File: src/rtl/ysyx_22051013_cache_tag_ctrl_if.sv
// Signal bundle between the cache tag controller and its CPU, tag RAM and refill memory neighbours.
// The controller is the master: it owns the tag RAM port and the refill request.
interface ysyx_22051013_cache_tag_ctrl_if #(
    parameter int TAG_W = 24,
    parameter int IDX_W = 5,
    parameter int OFF_W = 3
);
    localparam int ADDR_W = TAG_W + IDX_W + OFF_W;

    logic              cpu_req_valid;
    logic [ADDR_W-1:0] cpu_req_addr;
    logic              cpu_req_ready;
    logic              cpu_resp_valid;
    logic              cpu_resp_hit;

    logic              inv_all;
    logic              inv_busy;

    logic [IDX_W-1:0]  tag_addr;
    logic              tag_we;
    logic [TAG_W:0]    tag_wdata;
    logic [TAG_W-1:0]  tag_rdata;
    logic              tag_rvalid;

    logic              mem_req_valid;
    logic [ADDR_W-1:0] mem_req_addr;
    logic              mem_req_ready;
    logic              mem_resp_valid;

    modport master (
        input  cpu_req_valid, cpu_req_addr, inv_all,
        input  tag_rdata, tag_rvalid,
        input  mem_req_ready, mem_resp_valid,
        output cpu_req_ready, cpu_resp_valid, cpu_resp_hit, inv_busy,
        output tag_addr, tag_we, tag_wdata,
        output mem_req_valid, mem_req_addr
    );

    modport slave (
        output cpu_req_valid, cpu_req_addr, inv_all,
        output tag_rdata, tag_rvalid,
        output mem_req_ready, mem_resp_valid,
        input  cpu_req_ready, cpu_resp_valid, cpu_resp_hit, inv_busy,
        input  tag_addr, tag_we, tag_wdata,
        input  mem_req_valid, mem_req_addr
    );
endinterface

File: src/rtl/ysyx_22051013_cache_tag_ctrl.sv
// Lookup/refill controller for a direct-mapped cache tag store, with a full-store
// invalidate sweep after reset and on fence.
module ysyx_22051013_cache_tag_ctrl #(
    parameter int TAG_W = 24,
    parameter int IDX_W = 5,
    parameter int OFF_W = 3
) (
    input logic clk,
    input logic rst_n,
    ysyx_22051013_cache_tag_ctrl_if.master bus
);
    localparam int ADDR_W = TAG_W + IDX_W + OFF_W;
    localparam int LINE_W = TAG_W + IDX_W;

    typedef enum logic [2:0] {
        S_INVAL,
        S_IDLE,
        S_LOOKUP,
        S_MISS_REQ,
        S_MISS_WAIT,
        S_UPDATE,
        S_RESP
    } state_e;

    state_e            state_q, state_d;
    logic [IDX_W-1:0]  cnt_q, cnt_d;
    logic [LINE_W-1:0] line_q, line_d;
    logic              hit_q, hit_d;
    logic              inv_pend_q, inv_pend_d;

    logic [TAG_W-1:0]  line_tag;
    logic [IDX_W-1:0]  line_idx;
    logic [IDX_W-1:0]  req_idx;
    logic              tag_match;
    logic              last_set;
    logic              busy_lookup;
    logic              unused_off;

    assign line_tag    = line_q[LINE_W-1:IDX_W];
    assign line_idx    = line_q[IDX_W-1:0];
    assign req_idx     = bus.cpu_req_addr[OFF_W +: IDX_W];
    assign tag_match   = bus.tag_rvalid && (bus.tag_rdata == line_tag);
    assign last_set    = (cnt_q == {IDX_W{1'b1}});
    assign busy_lookup = (state_q == S_LOOKUP) || (state_q == S_MISS_REQ) ||
                         (state_q == S_MISS_WAIT) || (state_q == S_UPDATE);
    // Byte offset within the line plays no part in tag lookup.
    assign unused_off  = ^bus.cpu_req_addr[OFF_W-1:0];

    always_ff @(posedge clk or negedge rst_n) begin
        if (!rst_n) begin
            state_q    <= S_INVAL;
            cnt_q      <= '0;
            line_q     <= '0;
            hit_q      <= 1'b0;
            inv_pend_q <= 1'b0;
        end else begin
            state_q    <= state_d;
            cnt_q      <= cnt_d;
            line_q     <= line_d;
            hit_q      <= hit_d;
            inv_pend_q <= inv_pend_d;
        end
    end

    always_comb begin
        state_d    = state_q;
        cnt_d      = cnt_q;
        line_d     = line_q;
        hit_d      = hit_q;
        inv_pend_d = inv_pend_q;

        unique case (state_q)
            S_INVAL: begin
                cnt_d = cnt_q + 1'b1;
                if (last_set) begin
                    state_d = S_IDLE;
                end
            end
            S_IDLE: begin
                // A fence wins over a same-cycle lookup; the CPU retries after the sweep.
                if (bus.inv_all) begin
                    state_d = S_INVAL;
                    cnt_d   = '0;
                end else if (bus.cpu_req_valid) begin
                    line_d  = bus.cpu_req_addr[ADDR_W-1:OFF_W];
                    state_d = S_LOOKUP;
                end
            end
            S_LOOKUP: begin
                hit_d   = tag_match;
                state_d = tag_match ? S_RESP : S_MISS_REQ;
            end
            S_MISS_REQ: begin
                if (bus.mem_req_ready) begin
                    state_d = S_MISS_WAIT;
                end
            end
            S_MISS_WAIT: begin
                if (bus.mem_resp_valid) begin
                    state_d = S_UPDATE;
                end
            end
            S_UPDATE: begin
                state_d = S_RESP;
            end
            S_RESP: begin
                if (inv_pend_q || bus.inv_all) begin
                    state_d    = S_INVAL;
                    cnt_d      = '0;
                    inv_pend_d = 1'b0;
                end else begin
                    state_d = S_IDLE;
                end
            end
            default: begin
                state_d = S_INVAL;
                cnt_d   = '0;
            end
        endcase

        // A fence arriving mid-transaction is deferred until the response has gone out.
        if (bus.inv_all && busy_lookup) begin
            inv_pend_d = 1'b1;
        end
    end

    always_comb begin
        bus.cpu_req_ready  = 1'b0;
        bus.cpu_resp_valid = 1'b0;
        bus.cpu_resp_hit   = 1'b0;
        bus.inv_busy       = 1'b0;
        bus.tag_addr       = '0;
        bus.tag_we         = 1'b0;
        bus.tag_wdata      = '0;
        bus.mem_req_valid  = 1'b0;
        bus.mem_req_addr   = '0;

        // Outputs are forced low while reset is held, even though the state sits in INVAL.
        if (rst_n) begin
            bus.tag_addr = line_idx;
            unique case (state_q)
                S_INVAL: begin
                    bus.tag_addr = cnt_q;
                    bus.tag_we   = 1'b1;
                    bus.inv_busy = 1'b1;
                end
                S_IDLE: begin
                    bus.cpu_req_ready = !inv_pend_q;
                    bus.tag_addr      = req_idx;
                end
                S_MISS_REQ: begin
                    bus.mem_req_valid = 1'b1;
                    bus.mem_req_addr  = {line_q, {OFF_W{1'b0}}};
                end
                S_UPDATE: begin
                    bus.tag_we    = 1'b1;
                    bus.tag_wdata = {1'b1, line_tag};
                end
                S_RESP: begin
                    bus.cpu_resp_valid = 1'b1;
                    bus.cpu_resp_hit   = hit_q;
                end
                default: begin
                end
            endcase
        end
    end
endmodule
File: src/flat_wrapper.sv
// flat-port wrapper written by rule: the top's interface ports become plain ports
module ysyx_22051013_cache_tag_ctrl_flat 
#(
    parameter int TAG_W = 24,
    parameter int IDX_W = 5,
    parameter int OFF_W = 3
)
  (clk, rst_n, bus_cpu_req_valid, bus_cpu_req_addr, bus_inv_all, bus_tag_rdata, bus_tag_rvalid, bus_mem_req_ready, bus_mem_resp_valid, bus_cpu_req_ready, bus_cpu_resp_valid, bus_cpu_resp_hit, bus_inv_busy, bus_tag_addr, bus_tag_we, bus_tag_wdata, bus_mem_req_valid, bus_mem_req_addr);
  ysyx_22051013_cache_tag_ctrl_if #(.TAG_W(TAG_W), .IDX_W(IDX_W), .OFF_W(OFF_W)) bus_i ();
  input logic clk;
  input logic rst_n;
  input wire logic [$bits(bus_i.cpu_req_valid)-1:0] bus_cpu_req_valid;
  input wire logic [$bits(bus_i.cpu_req_addr)-1:0] bus_cpu_req_addr;
  input wire logic [$bits(bus_i.inv_all)-1:0] bus_inv_all;
  input wire logic [$bits(bus_i.tag_rdata)-1:0] bus_tag_rdata;
  input wire logic [$bits(bus_i.tag_rvalid)-1:0] bus_tag_rvalid;
  input wire logic [$bits(bus_i.mem_req_ready)-1:0] bus_mem_req_ready;
  input wire logic [$bits(bus_i.mem_resp_valid)-1:0] bus_mem_resp_valid;
  output wire logic [$bits(bus_i.cpu_req_ready)-1:0] bus_cpu_req_ready;
  output wire logic [$bits(bus_i.cpu_resp_valid)-1:0] bus_cpu_resp_valid;
  output wire logic [$bits(bus_i.cpu_resp_hit)-1:0] bus_cpu_resp_hit;
  output wire logic [$bits(bus_i.inv_busy)-1:0] bus_inv_busy;
  output wire logic [$bits(bus_i.tag_addr)-1:0] bus_tag_addr;
  output wire logic [$bits(bus_i.tag_we)-1:0] bus_tag_we;
  output wire logic [$bits(bus_i.tag_wdata)-1:0] bus_tag_wdata;
  output wire logic [$bits(bus_i.mem_req_valid)-1:0] bus_mem_req_valid;
  output wire logic [$bits(bus_i.mem_req_addr)-1:0] bus_mem_req_addr;
  assign bus_i.cpu_req_valid = bus_cpu_req_valid;
  assign bus_i.cpu_req_addr = bus_cpu_req_addr;
  assign bus_i.inv_all = bus_inv_all;
  assign bus_i.tag_rdata = bus_tag_rdata;
  assign bus_i.tag_rvalid = bus_tag_rvalid;
  assign bus_i.mem_req_ready = bus_mem_req_ready;
  assign bus_i.mem_resp_valid = bus_mem_resp_valid;
  assign bus_cpu_req_ready = bus_i.cpu_req_ready;
  assign bus_cpu_resp_valid = bus_i.cpu_resp_valid;
  assign bus_cpu_resp_hit = bus_i.cpu_resp_hit;
  assign bus_inv_busy = bus_i.inv_busy;
  assign bus_tag_addr = bus_i.tag_addr;
  assign bus_tag_we = bus_i.tag_we;
  assign bus_tag_wdata = bus_i.tag_wdata;
  assign bus_mem_req_valid = bus_i.mem_req_valid;
  assign bus_mem_req_addr = bus_i.mem_req_addr;
  ysyx_22051013_cache_tag_ctrl #(.TAG_W(TAG_W), .IDX_W(IDX_W), .OFF_W(OFF_W)) u_core (.clk(clk), .rst_n(rst_n), .bus(bus_i));
endmodule
File: config.mk
export PLATFORM = asap7
export DESIGN_NAME = ysyx_22051013_cache_tag_ctrl_flat
export DESIGN_NICKNAME = d
export VERILOG_FILES = /design/src/rtl/ysyx_22051013_cache_tag_ctrl_if.sv /design/src/rtl/ysyx_22051013_cache_tag_ctrl.sv /design/src/flat_wrapper.sv
export SDC_FILE = /design/constraint.sdc
export NUM_CORES = 1
export LEC_CHECK = 0
export BUFFER_PORTS_ARGS = -buffer_cell BUFx2_ASAP7_75t_R
export CORE_ASPECT_RATIO = 0.9
export CORE_UTILIZATION = 45
export CORNER = BC
export CTS_CLUSTER_SIZE = 25
export DETAILED_ROUTE_END_ITERATION = 10
export PLACE_DENSITY = 0.87
export SLEW_MARGIN = 20
export SYNTH_ARGS = -nofsm -noshare
export SYNTH_HDL_FRONTEND = slang
export SYNTH_SLANG_ARGS = --single-unit
File: constraint.sdc
# times in ps, capacitances in fF
create_clock -name clk -period 250 [get_ports clk]
set_input_delay 12.5 -clock clk [delete_from_list [all_inputs] [get_ports clk]]
set_output_delay 12.5 -clock clk [all_outputs]
set_load 5 [all_outputs]
# Yosys cells after proc, flatten, opt, wreduce, memory -nomap -nowiden
# Index checks and enable logic that the tools add are counted.
# classes
n_addsub	1
eq_ne	14
mux	32
bitwise_logic	2
reduce_logical	16
# op_table
operator	n
$mux 32	2
$mux 25	2
$eq 24x24->1	1
$pmux 3 s7	1
$pmux 5 s4	1
$mux 3	6
$mux 1	16
$mux 5	3
$pmux 5 s2	1
$eq 3x3->1 const B	3
$eq 3x2->1 const B	2
$ne 2x2->1 const B	3
$reduce_and 3->1	2
$add 5x1->5 const B	1
$eq 5x5->1 const B	1
$logic_or 1x1->1	4
$ne 2x1->1 const B	2
$reduce_and 4->1	1
$reduce_bool 2->1	2
$reduce_or 4->1	1
$eq 3x1->1 const B	1
$logic_not 3->1	1
$ne 3x3->1 const B	1
$logic_and 1x1->1	2
4 further kinds	5
# word_totals
regBits	39
input_bits	63
output_inout_bits	68
elab_cells	70

# Longest topological paths before layout
# Gate-level depths: netlist of the first run.
# depth
ltp_word	7
mapped_depth	6
mapped_depth_nobuf	5

# Worst setup path after synthesis of the first run
# No wires, ideal clock.
# synth_timing
kind	register -> register
start	register u_core.line_q[27]
end	register u_core.state_q[2]
setup_time_ps	15.4
t_arrival_ps	183.8
setup_slack_ps	50.8
stages_incl_launch_ff	6
path_cell_list	DFFASRHQNx1 XNOR2x1 OR4x1 OR5x1 OR5x1 AOI22x1
# synth_via
elab_chain_len	4
# synth_lines
item	line_no	text
from (decl)	ysyx_22051013_cache_tag_ctrl.sv:27	logic [LINE_W-1:0] line_q, line_d;
from (signal assigned)	ysyx_22051013_cache_tag_ctrl.sv:59	line_q <= line_d;
$eq 24x24->1	ysyx_22051013_cache_tag_ctrl.sv:42	assign tag_match = bus.tag_rvalid && (bus.tag_rdata == line_tag);
$logic_and 1x1->1	ysyx_22051013_cache_tag_ctrl.sv:42	
$mux 3	ysyx_22051013_cache_tag_ctrl.sv:91	state_d = tag_match ? S_RESP : S_MISS_REQ;
$pmux 3 s7	ysyx_22051013_cache_tag_ctrl.sv:72	unique case (state_q)
to (signal assigned)	ysyx_22051013_cache_tag_ctrl.sv:57	state_q <= state_d;
to (decl)	ysyx_22051013_cache_tag_ctrl.sv:25	state_e state_q, state_d;
# No other way between the ends.
# A chain may end at the register's enable or synchronous reset.

# Final worst setup path of the first run
# layout_timing
start	register u_core.state_q[0]
end	output port bus_mem_req_addr[28]
# layout_via
elab_chain_len	3
# layout_lines
item	line_no	text
$eq 3x2->1	ysyx_22051013_cache_tag_ctrl.sv:141	unique case (state_q)
$mux 32	ysyx_22051013_cache_tag_ctrl.sv:141	
$mux 32	ysyx_22051013_cache_tag_ctrl.sv:139	if (rst_n) begin
to (decl)	flat_wrapper.sv:27	output wire logic [$bits(bus_i.mem_req_addr)-1:0] bus_mem_req_addr;
# No other way between the ends.

==> impl_metrics.json, run 1 <==
{
  "outcome": "finished clean",
  "worst_setup_hold_path_clk_slew_ps": 27,
  "slew-limit-headroom": 0.569,
  "slew_viol_final": 0,
  "start_kind": "flop",
  "critical_path.endpoint_type": "output port",
  "postSynthCellCount": 301,
  "synth_compound_area_frac": 0.184,
  "max-clock-path-buffers": 2,
  "finish.net_count": 586,
  "yosys.cell_types.count": 33,
  "start_util": 0.467,
  "grt_overflow_total": 0,
  "area_growth_syn_to_layout_pct": 43.8,
  "utilization": 0.671,
  "cts_resized": 0,
  "final-hold-violation-count": 0,
  "crit_path_top_delay_cell": "DFFASRHQNx1_ASAP7_75t_R",
  "routabilityCongestion": 0.572,
  "final_layout_size_suffix_gt1_frac": 0.460,
  "detailed_place_hpwl_um": 796,
  "power-per-cell-area_nw_per_um2": 28300,
  "most_common_cell_after_layout_fill_and_taps_aside": "BUFx2_ASAP7_75t_R",
  "cts.sinks": 39,
  "via_per_inst": 6.17,
  "crit_path_max_incr_delay_ps": 64,
  "count_of_yosys_warnings_during_synthesis": 1,
  "die_w_um": 11.9,
  "cts_root_buf": "BUFx2_ASAP7_75t_R",
  "grt_first_pass_wirelength_mm": 1.66,
  "clock_tree.htree_level_count": 2,
  "fin_crit_period_ps": 243,
  "timing.critical_path.cells": "INVx1 -> AND3x2 -> NAND2x2 -> BUFx6f -> NOR2x1 -> BUFx2",
  "ant_nets": 0,
  "global_route.usage.total": 0.101,
  "min_path_type": "in -> reg",
  "highest_fanout_seen_on_the_critical_path": 16,
  "final_cell_mix": "BUFx2_ASAP7_75t_R, NOR2x1_ASAP7_75t_R, AO21x1_ASAP7_75t_R, DFFASRHQNx1_ASAP7_75t_R, TIEHIx1_ASAP7_75t_R",
  "max_freq_mhz": 4110,
  "design.core.area_um2": 84.9,
  "finalSetupViolCount": 0,
  "synthAdderAreaFrac": 0,
  "synthXorXnorAreaFrac": 0.0743,
  "routed-via-count": 3629,
  "cts-buffers-inserted": 5,
  "regArea_um2": 14.8,
  "place.port_buffers": 124,
  "wirelength_mm": 1.06,
  "drt_drc_violations_left": 0,
  "floorplan.rows": 32,
  "ys_seq_elements": 39,
  "static-leakage-power_nw": 29.5,
  "n_antenna_cell": 0,
  "ys_seq_area_frac": 0.373,
  "fin_setup_tns_ps": 0,
  "multiInputGateArea_um2": 22.2,
  "die_h_um": 10.9,
  "cp_data_arrival_time_ps": 231,
  "cts_tree": "built",
  "timing_worst_slew_pin_value_ps": 138,
  "grt_pass1_vias": 3537,
  "detailed_route_iter0_violations": 90,
  "finClkSkew_ps": 3.42,
  "synthSimpleGateAreaFrac": 0.303,
  "grt_setup_unrepaired": "no",
  "firstDrtPassIters": 4,
  "cp.required_ps": 238,
  "insertion_delay_ps": 40,
  "max_cap_violations": 0,
  "die-area_um2": 130,
  "timing.setup.critical_path_class": "reg -> out",
  "drt_wl_cell_um": 1.79,
  "combinational_family_with_the_most_area_after_synthesis": "simple AND/OR/NAND/NOR gates",
  "synth_area_um2": 39.6,
  "final.period_utilization": 0.974,
  "boundaryPins": 131,
  "syn_area_per_cell_um2": 0.132,
  "pin_count_of_the_biggest_net_entering_global_routing": 59,
  "fill_cells": 439,
  "max_vdd_drop_mv": 6.88
}
[flip-flops by register name (all words and copies together), names as in the netlist]
name and flops:
u_core.line_q 29, u_core.state_q 3, u_core.cnt_q 5, u_core.hit_q 1, u_core.inv_pend_q 1
[per-layer routing]
layer	vias up	share of wire	track usage	routed length, um
M4	101	0.091	0.0272	96
M2	1877	0.34	0.216	358
M6	0	0	0	0
M3	263	0.48	0.199	506
M5	0	0.089	0.0565	94
M1	1388	-	-	-
M7	-	0	0	0
[area by class of cell]
cell class	count	area share
clock buffer	7	0.0136
inverter	20	0.0153
sequential	39	0.259
clock inverter	1	0.00128
tap	64	0.0327
multi-input combinational	220	0.390
timing repair buffer	195	0.255
tie	42	0.0322
[power breakdown]
part | internal (mW) | leakage [nW] | switching (mW)
clock network | 0.0744 | 0.647 | 0.0811
logic | 0.442 | 24.3 | 0.412
registers | 0.396 | 4.50 | 0.207
total | 0.912 | 29.5 | 0.700
[Yosys cell counts]
| library cell | count | area share |
|---|---|---|
| AO32x1_ASAP7_75t_R | 1 | 0.0029 |
| BUFx4f_ASAP7_75t_R | 2 | 0.0059 |
| NAND2x2_ASAP7_75t_R | 1 | 0.0037 |
| OR3x1_ASAP7_75t_R | 8 | 0.018 |
| AND3x2_ASAP7_75t_R | 2 | 0.0051 |
| OA22x2_ASAP7_75t_R | 1 | 0.0037 |
| XNOR2x2_ASAP7_75t_R | 13 | 0.053 |
| DFFASRHQNx1_ASAP7_75t_R | 39 | 0.37 |
| AO22x1_ASAP7_75t_R | 1 | 0.0033 |
| OAI21x1_ASAP7_75t_R | 4 | 0.012 |
| BUFx2_ASAP7_75t_R | 10 | 0.018 |
| OR4x1_ASAP7_75t_R | 7 | 0.018 |
| AOI22x1_ASAP7_75t_R | 1 | 0.0037 |
| INVx1_ASAP7_75t_R | 20 | 0.022 |
| AND4x1_ASAP7_75t_R | 3 | 0.0077 |
| NOR2x1_ASAP7_75t_R | 87 | 0.19 |
| OA211x2_ASAP7_75t_R | 6 | 0.018 |
| TIELOx1_ASAP7_75t_R | 1 | 0.0011 |
| AND3x1_ASAP7_75t_R | 6 | 0.013 |
| AOI211x1_ASAP7_75t_R | 6 | 0.026 |
| AOI21x1_ASAP7_75t_R | 1 | 0.0029 |
| TIEHIx1_ASAP7_75t_R | 1 | 0.0011 |
| AO221x1_ASAP7_75t_R | 2 | 0.0074 |
| OR2x2_ASAP7_75t_R | 3 | 0.0066 |
| XOR2x2_ASAP7_75t_R | 1 | 0.0040 |
| OA21x2_ASAP7_75t_R | 4 | 0.010 |
| NAND2x1_ASAP7_75t_R | 9 | 0.020 |
| OAI22x1_ASAP7_75t_R | 2 | 0.0074 |
| AND2x2_ASAP7_75t_R | 6 | 0.013 |
| BUFx3_ASAP7_75t_R | 8 | 0.018 |
| AO21x1_ASAP7_75t_R | 39 | 0.086 |
| XNOR2x1_ASAP7_75t_R | 4 | 0.018 |
| OR5x1_ASAP7_75t_R | 2 | 0.0059 |
[metrics by stage]
| step | cell area [um2] | total power [mW] | worst slack [ps] | cells | hold WS (ps) |
|---|---|---|---|---|---|
| after floorplan | 41.4 | 1.28 | 50.8 | 341 | -4.40 |
| after global placement | 51.6 | 1.42 | 37.9 | 518 | 18.2 |
| after detailed placement | 51.6 | 1.43 | 37.0 | 518 | 18.2 |
| after CTS | 57.0 | 1.61 | 11.5 | 588 | 1.99 |
| after global routing | 57.0 | 1.66 | 0.146 | 588 | 0.596 |
| final | 57.0 | 1.61 | 6.56 | 588 | 3.06 |
[worst max-delay path: cells and delay by family, from the launching register on]
family	cells	cell delay, ps
AND/OR/NAND/NOR	3	55
flip-flops	1	64
buffers and inverters	3	61
[worst paths after layout]
| kind | cells past startpoint | start | endpoint | slack (ps) |
|---|---|---|---|---|
| max | 6 | u_core.state_q[0] | bus_mem_req_addr[28] | 7 |
| min | 4 | bus_mem_req_ready | u_core.state_q[0] | 3 |
| max reg2reg | 6 | u_core.state_q[0] | u_core.line_q[26] | 22 |
| min reg2reg | 1 | u_core.hit_q | u_core.hit_q | 40 |
| max in group asynchronous | 3 | rst_n | u_core.line_q[20] | 206 |
| min in group asynchronous | 3 | rst_n | u_core.inv_pend_q | 4 |
[cells by family (layout without fill, tap and decap cells)]
family,count (synthesis),count (layout)
flip-flops,39,39
AND/OR/NAND/NOR,134,134
XOR/XNOR,18,18
buffers and inverters,40,223
other,2,42
AO/OA/AOI/OAI,68,68
[repair_timing]
item	4_1_cts	5_1_grt
setup buffers	1	0
hold buffers	61	0
hold endpoints to repair	37	0
endpoints found under the setup margin	48	0
Note: power is estimated with default switching activity, not from simulation.
==> run 2: changes to the inputs <==
--- a/config.mk
+++ b/config.mk
@@ -5,13 +5,15 @@
 export SDC_FILE = /design/constraint.sdc
 export NUM_CORES = 1
 export LEC_CHECK = 0
+export ABC_AREA = 1
 export BUFFER_PORTS_ARGS = -buffer_cell BUFx2_ASAP7_75t_R
 export CORE_ASPECT_RATIO = 0.9
 export CORE_UTILIZATION = 45
 export CORNER = BC
 export CTS_CLUSTER_SIZE = 25
 export DETAILED_ROUTE_END_ITERATION = 10
-export PLACE_DENSITY = 0.87
+export GPL_TIMING_DRIVEN = 0
+export PLACE_DENSITY = 0.85
 export SLEW_MARGIN = 20
 export SYNTH_ARGS = -nofsm -noshare
 export SYNTH_HDL_FRONTEND = slang
==> run 2 against run 1 <==
Sequential cell count unchanged. Total power increased by 8.4%. Final area increased by 9.5%. Critical endpoint is now bus_mem_req_addr[22].
==> impl_metrics.json, run 2 <==
{
  "timing_worst_slew_pin_value_ps": 152,
  "grt_setup_unrepaired": "no",
  "fin_crit_period_ps": 240,
  "design.core.area_um2": 95.7,
  "wirelength_m2_um": 385,
  "min_path_type": "in -> reg",
  "outcome": "finished clean",
  "insertion_delay_ps": 38,
  "start_util": 0.466,
  "power-per-cell-area_nw_per_um2": 28000,
  "wirelength_mm": 1.15,
  "n_antenna_cell": 0,
  "post_route_cell_area_um2": 62.4,
  "synth_area_um2": 44.5,
  "cts.sinks": 39,
  "detailed_place_hpwl_um": 890,
  "max_cap_violations": 0,
  "finClkSkew_ps": 3.59,
  "power_mw": 1.75,
  "slew-limit-headroom": 0.524,
  "finish.net_count": 641,
  "area_growth_syn_to_layout_pct": 40.2,
  "drt_wl_cell_um": 1.79,
  "final_cell_mix": "BUFx2_ASAP7_75t_R, NOR2x1_ASAP7_75t_R, DFFASRHQNx1_ASAP7_75t_R, TIEHIx1_ASAP7_75t_R, NAND2x1_ASAP7_75t_R",
  "synth_top_cells_by_count": "NOR2x1_ASAP7_75t_R, DFFASRHQNx1_ASAP7_75t_R, NAND2x1_ASAP7_75t_R",
  "hold-worst-slack_ps": 2.41,
  "pin_count_of_the_biggest_net_entering_global_routing": 47,
  "max_freq_mhz": 4170,
  "final.period_utilization": 0.960,
  "final_layout_size_suffix_gt1_frac": 0.496,
  "count_of_yosys_warnings_during_synthesis": 1,
  "worstSetupStartpoint": "u_core.state_q[0]",
  "start_kind": "flop",
  "stdcell_count": 645,
  "cp.required_ps": 238,
  "grt_overflow_total": 0,
  "die_w_um": 12.5,
  "global_route.usage.total": 0.0996,
  "biggestRegsByFlops": "u_core.line_q x29, u_core.cnt_q x5, u_core.state_q x3",
  "die-area_um2": 143,
  "synth.area.top_cells": "DFFASRHQNx1_ASAP7_75t_R, NOR2x1_ASAP7_75t_R, NAND2x1_ASAP7_75t_R",
  "ys_seq_area_frac": 0.332,
  "post-synth-top-count-cell": "NOR2x1_ASAP7_75t_R",
  "crit-reg2reg-launch": "u_core.state_q[0]",
  "timing.setup.critical_path_class": "reg -> out",
  "worst_setup_hold_path_clk_slew_ps": 26,
  "most_common_cell_after_layout_fill_and_taps_aside": "BUFx2_ASAP7_75t_R",
  "yosys.cell_types.count": 35,
  "critical_path.endpoint_type": "output port",
  "dpl_cell_area_um2": 57.3,
  "cts_tree": "built",
  "boundaryPins": 131,
  "grt_first_pass_wirelength_mm": 1.82,
  "highest_fanout_seen_on_the_critical_path": 10,
  "cp_data_arrival_time_ps": 227,
  "ant_nets": 0,
  "static-leakage-power_nw": 34.9,
  "detailed_route_iter0_violations": 38,
  "largest_reg_flops": 29,
  "m4_length_um": 126,
  "slew_viol_final": 0,
  "holdCritStartpoint": "bus_mem_req_ready",
  "place.port_buffers": 124,
  "ys_seq_elements": 39,
  "die_h_um": 11.4,
  "routed-via-count": 3840,
  "max-clock-path-buffers": 2,
  "syn_area_per_cell_um2": 0.129,
  "ys_dominant_reg_cell": "DFFASRHQNx1_ASAP7_75t_R",
  "largest-register": "u_core.line_q",
  "fin_setup_tns_ps": 0,
  "numPlacedInstances": 576,
  "cts-buffers-inserted": 5,
  "m3WireLength_um": 579,
  "grt_pass1_vias": 3919,
  "floorplan.rows": 34,
  "synthDominantAreaCellType": "DFFASRHQNx1_ASAP7_75t_R",
  "max_vdd_drop_mv": 8.94,
  "postSynthCellCount": 344,
  "clock_tree.htree_level_count": 2,
  "finalSetupViolCount": 0,
  "drt_drc_violations_left": 0,
  "firstDrtPassIters": 4,
  "via_per_inst": 5.95,
  "cts_root_buf": "BUFx2_ASAP7_75t_R",
  "routabilityCongestion": 0.579,
  "asyncSetResetFlopFracSynth": 1.00,
  "synth_top_cell_area_share": 0.332,
  "final-hold-violation-count": 0
}
## run 2: through the flow
step	util	setup WS, ps
finish	0.653	10.1
global placement	0.599	28.2
floorplan	-	64.5
detailed placement	0.599	28.0
global route	0.653	2.53
CTS	0.652	7.76
## run 2: worst max-delay path: stages (launching register included)
cell                     delay, ps
DFFASRHQNx1_ASAP7_75t_R         46
BUFx6f_ASAP7_75t_R              18
INVx4_ASAP7_75t_R               10
AND3x4_ASAP7_75t_R              24
AND2x4_ASAP7_75t_R              15
INVx2_ASAP7_75t_R               14
BUFx6f_ASAP7_75t_R              23
NOR2x1_ASAP7_75t_R              11
BUFx2_ASAP7_75t_R               21
## run 2: logic make-up after synthesis
| logic type | after synthesis | synth area share |
|---|---|---|
| buf+inv | 49 | 0.0881 |
| flops | 39 | 0.332 |
| compound gates | 60 | 0.146 |
| other cells | 2 | 0.00196 |
| simple gates | 177 | 0.371 |
| xor+xnor | 17 | 0.0612 |
## run 2: metal layers
| metal | GRT usage | vias to the layer above | share of wire |
|---|---|---|---|
| M6 | 0 | 0 | 0 |
| M1 | - | 1501 | - |
| M7 | 0 | - | 0 |
| M5 | 0.0324 | 0 | 0.053 |
| M3 | 0.213 | 277 | 0.50 |
| M4 | 0.0320 | 71 | 0.11 |
| M2 | 0.206 | 1991 | 0.33 |
## run 2: path summary, 6_finish.rpt
path	slack, ps	cells after the start	endpoint
max in group asynchronous	205	2	u_core.line_q[27]
setup reg to reg	55	7	u_core.line_q[4]
min in group asynchronous	8	2	u_core.line_q[3]
hold / removal	2	4	u_core.state_q[1]
hold reg to reg	44	1	u_core.cnt_q[3]
setup / recovery	10	8	bus_mem_req_addr[22]
## run 2: power breakdown
part | total, mW | switching (mW) | internal (mW)
Clock | 0.104 | 0.0720 | 0.0323
Sequential | 0.550 | 0.157 | 0.393
Combinational | 1.09 | 0.574 | 0.519
Total | 1.75 | 0.803 | 0.945
## run 2: layout make-up
cell class / instances / area, um2
flip-flops and latches: 39 / 14.8
repair buffers: 187 / 13.7
well taps: 68 / 1.98
plain buffers: 20 / 2.54
multi-input cells: 254 / 25.7
fillers: 489 / 33.2
inverters: 29 / 1.40
clock buffers: 6 / 0.437
tie cells: 42 / 1.84
## run 2: repair_timing
action                                 in CTS  in global routing
endpoints found under the hold margin      31                  4
cloned                                      0                  0
hold buffers                               61                  1
resized for setup                           0                  1
setup buffers                               1                  0
setup endpoints to repair                   6                  2
==> run 3: changes to the inputs <==
--- a/config.mk
+++ b/config.mk
@@ -8,12 +8,12 @@
 export ABC_AREA = 1
 export BUFFER_PORTS_ARGS = -buffer_cell BUFx2_ASAP7_75t_R
 export CORE_ASPECT_RATIO = 0.9
-export CORE_UTILIZATION = 45
+export CORE_UTILIZATION = 51
 export CORNER = BC
 export CTS_CLUSTER_SIZE = 25
 export DETAILED_ROUTE_END_ITERATION = 10
 export GPL_TIMING_DRIVEN = 0
-export PLACE_DENSITY = 0.85
+export PLACE_DENSITY = 0.93
 export SLEW_MARGIN = 20
 export SYNTH_ARGS = -nofsm -noshare
 export SYNTH_HDL_FRONTEND = slang
==> run 3 against run 2 <==
Die area decreased by 9.9%. Clock power increased by 48%. Highest routed layer unchanged. Routed wire length increased by 4.3%. Critical path type unchanged. Worst hold slack improved by 3.9 ps. Utilization increased by 9.5 points. Sequential cell count unchanged. Register-to-register slack about the same.
==> impl_metrics.json, run 3 (synthesis results as in run 2) <==
{
  "outcome": "finished clean",
  "worstSetupStartpoint": "u_core.state_q[1]",
  "worst_setup_hold_path_clk_slew_ps": 29,
  "routed-via-count": 3914,
  "cp_data_arrival_time_ps": 230,
  "critical_path.n_buffers_inverters": 5,
  "power.share.combinational": 0.609,
  "fin_crit_period_ps": 242,
  "path_common_cell": "INVx2_ASAP7_75t_R",
  "grt_overflow_total": 0,
  "crit-reg2reg-launch": "u_core.state_q[0]",
  "detailed_place_hpwl_um": 888,
  "final_cell_mix": "BUFx2_ASAP7_75t_R, NOR2x1_ASAP7_75t_R, DFFASRHQNx1_ASAP7_75t_R, TIEHIx1_ASAP7_75t_R, NAND2x1_ASAP7_75t_R",
  "detailed_route_iter0_violations": 40,
  "worst-r2r-cell-count": 7,
  "cts.sinks": 39,
  "utilization": 0.747,
  "power.switching_fraction": 0.453,
  "max_freq_mhz": 4130,
  "clockPowerShare": 0.085,
  "m3WireLength_um": 608,
  "cts-buffers-inserted": 5,
  "start_kind": "flop",
  "start_util": 0.527,
  "via_per_inst": 6.06,
  "die_h_um": 10.9,
  "insertion_delay_ps": 40,
  "finalSetupViolCount": 0,
  "grt_pass1_vias": 3894,
  "pwr-share-seq": 0.306,
  "power.internal_mw": 0.990,
  "wirelength_m2_um": 374,
  "net-switching-power_mw": 0.820,
  "fill_cells": 410,
  "pin_count_of_the_biggest_net_entering_global_routing": 47,
  "timing.critical_path.cells": "BUFx6f -> INVx2 -> OR3x1 -> NOR2x2 -> INVx2 -> BUFx3 -> NOR2x1 -> BUFx2",
  "slew_viol_final": 0,
  "final.period_utilization": 0.969,
  "critical_path.top_delay_family": "buffers and inverters",
  "crit_path_max_incr_delay_ps": 46,
  "max-clock-path-buffers": 2,
  "r2r_end": "u_core.line_q[11]",
  "routabilityCongestion": 0.583,
  "ant_nets": 0,
  "grt_setup_unrepaired": "no",
  "most_common_cell_after_layout_fill_and_taps_aside": "BUFx2_ASAP7_75t_R",
  "m4_length_um": 151,
  "clock_tree.htree_level_count": 2,
  "finClkSkew_ps": 4.40,
  "drt_drc_violations_left": 0,
  "boundaryPins": 131,
  "finish.net_count": 644,
  "area_growth_syn_to_layout_pct": 41.7,
  "static-leakage-power_nw": 36.0,
  "crit_path_top_delay_cell": "DFFASRHQNx1_ASAP7_75t_R",
  "wirelength_mm": 1.20,
  "n_antenna_cell": 0,
  "floorplan.rows": 32,
  "timing.setup.critical_path_class": "reg -> out",
  "largest-register": "u_core.line_q",
  "die_w_um": 11.9,
  "power-per-cell-area_nw_per_um2": 28700,
  "die-area_um2": 129,
  "max_vdd_drop_mv": 8.93,
  "slew-limit-headroom": 0.552,
  "cp.required_ps": 238,
  "timing_worst_slew_pin_value_ps": 143,
  "max_cap_violations": 0,
  "largest_reg_flops": 29,
  "design.core.area_um2": 84.4,
  "cts_tree": "built",
  "global_route.usage.total": 0.114,
  "r2r_setup_slack_ps": 55,
  "fin_setup_tns_ps": 0,
  "highest_fanout_seen_on_the_critical_path": 10,
  "drt_wl_cell_um": 1.86,
  "grt_first_pass_wirelength_mm": 1.87,
  "final_layout_size_suffix_gt1_frac": 0.500,
  "min_path_type": "in -> async",
  "biggestRegsByFlops": "u_core.line_q x29, u_core.cnt_q x5, u_core.state_q x3",
  "cts_root_buf": "BUFx2_ASAP7_75t_R",
  "final-hold-violation-count": 0,
  "place.port_buffers": 124,
  "firstDrtPassIters": 4,
  "critical_path.endpoint_type": "output port"
}
==> run 3: changes by cell type in the layout (fill, tap and decap cells not counted) <==
cell                delta
BUFx12_ASAP7_75t_R     +1
INVx2_ASAP7_75t_R      -1
BUFx8_ASAP7_75t_R      +1
INVx3_ASAP7_75t_R      +2
BUFx6f_ASAP7_75t_R     +2
==> run 3: worst max path at each step <==
stage	end	slack, ps	cells past startpoint
5_1_grt	bus_tag_wdata[0]	0.5	8
4_1_cts	bus_tag_addr[1]	7	7
3_5_place_dp	bus_tag_wdata[13]	31	7
3_3_place_gp	bus_tag_wdata[13]	31	7
2_1_floorplan	u_core.line_q[10]	65	6
6_report	bus_tag_wdata[0]	8	8
==> run 3: power by group through the flow <==
stage | clock network, mW | registers (mW) | logic, mW
global placement | 0 | 0.563 | 1.03
global route | 0.162 | 0.563 | 1.14
floorplan | 0 | 0.545 | 0.895
CTS | 0.155 | 0.551 | 1.09
detailed placement | 0 | 0.567 | 1.05
finish | 0.154 | 0.554 | 1.10
==> run 3: stage by stage <==
stage	cell area, um2	hold WS [ps]	std cells	setup slack (ps)	power, mW
after floorplan	46.3	-4.40	384	64.5	1.44
after global placement	57.2	27.2	572	30.8	1.59
after detailed placement	57.2	27.5	572	31.0	1.62
after CTS	62.8	6.15	644	6.93	1.80
after global routing	63.1	4.83	646	0.522	1.86
final	63.1	6.35	646	7.66	1.81
==> run 3: layout make-up <==
class / instances / area, um2 / share of cell area
Clock inverter: 1 / 0.0729 / 0.00116
Buffer: 20 / 2.54 / 0.0402
Inverter: 29 / 1.41 / 0.0224
Tie cell: 42 / 1.84 / 0.0291
Tap cell: 64 / 1.87 / 0.0296
Clock buffer: 7 / 0.773 / 0.0122
Sequential cell: 39 / 14.8 / 0.234
Multi-Input combinational cell: 254 / 25.7 / 0.408
Timing Repair Buffer: 190 / 14.1 / 0.223
==> run 3: repair_timing <==
action / 4_1_cts / 5_1_grt
endpoints found under the hold margin: 42 / 0
resized for setup: 0 / 8
gates cloned: 0 / 2
pin swaps: 0 / 0
hold buffers: 63 / 0
setup buffers: 1 / 0
endpoints found under the setup margin: 22 / 16
==> run 3: worst register-to-register path, stage delays in order (launching register included) <==
cell and delay, ps:
DFFASRHQNx1_ASAP7_75t_R 46, BUFx6f_ASAP7_75t_R 18, INVx4_ASAP7_75t_R 12, AND3x4_ASAP7_75t_R 26
AND3x4_ASAP7_75t_R 26, BUFx12f_ASAP7_75t_R 18, BUFx12f_ASAP7_75t_R 18, AO21x2_ASAP7_75t_R 18
==> run 3: per-layer routing <==
metal | share of wire | GRT usage
M2 | 0.31 | 0.228
M3 | 0.50 | 0.242
M4 | 0.13 | 0.0421
M5 | 0.057 | 0.0438
M6 | 0 | 0
M7 | 0 | 0
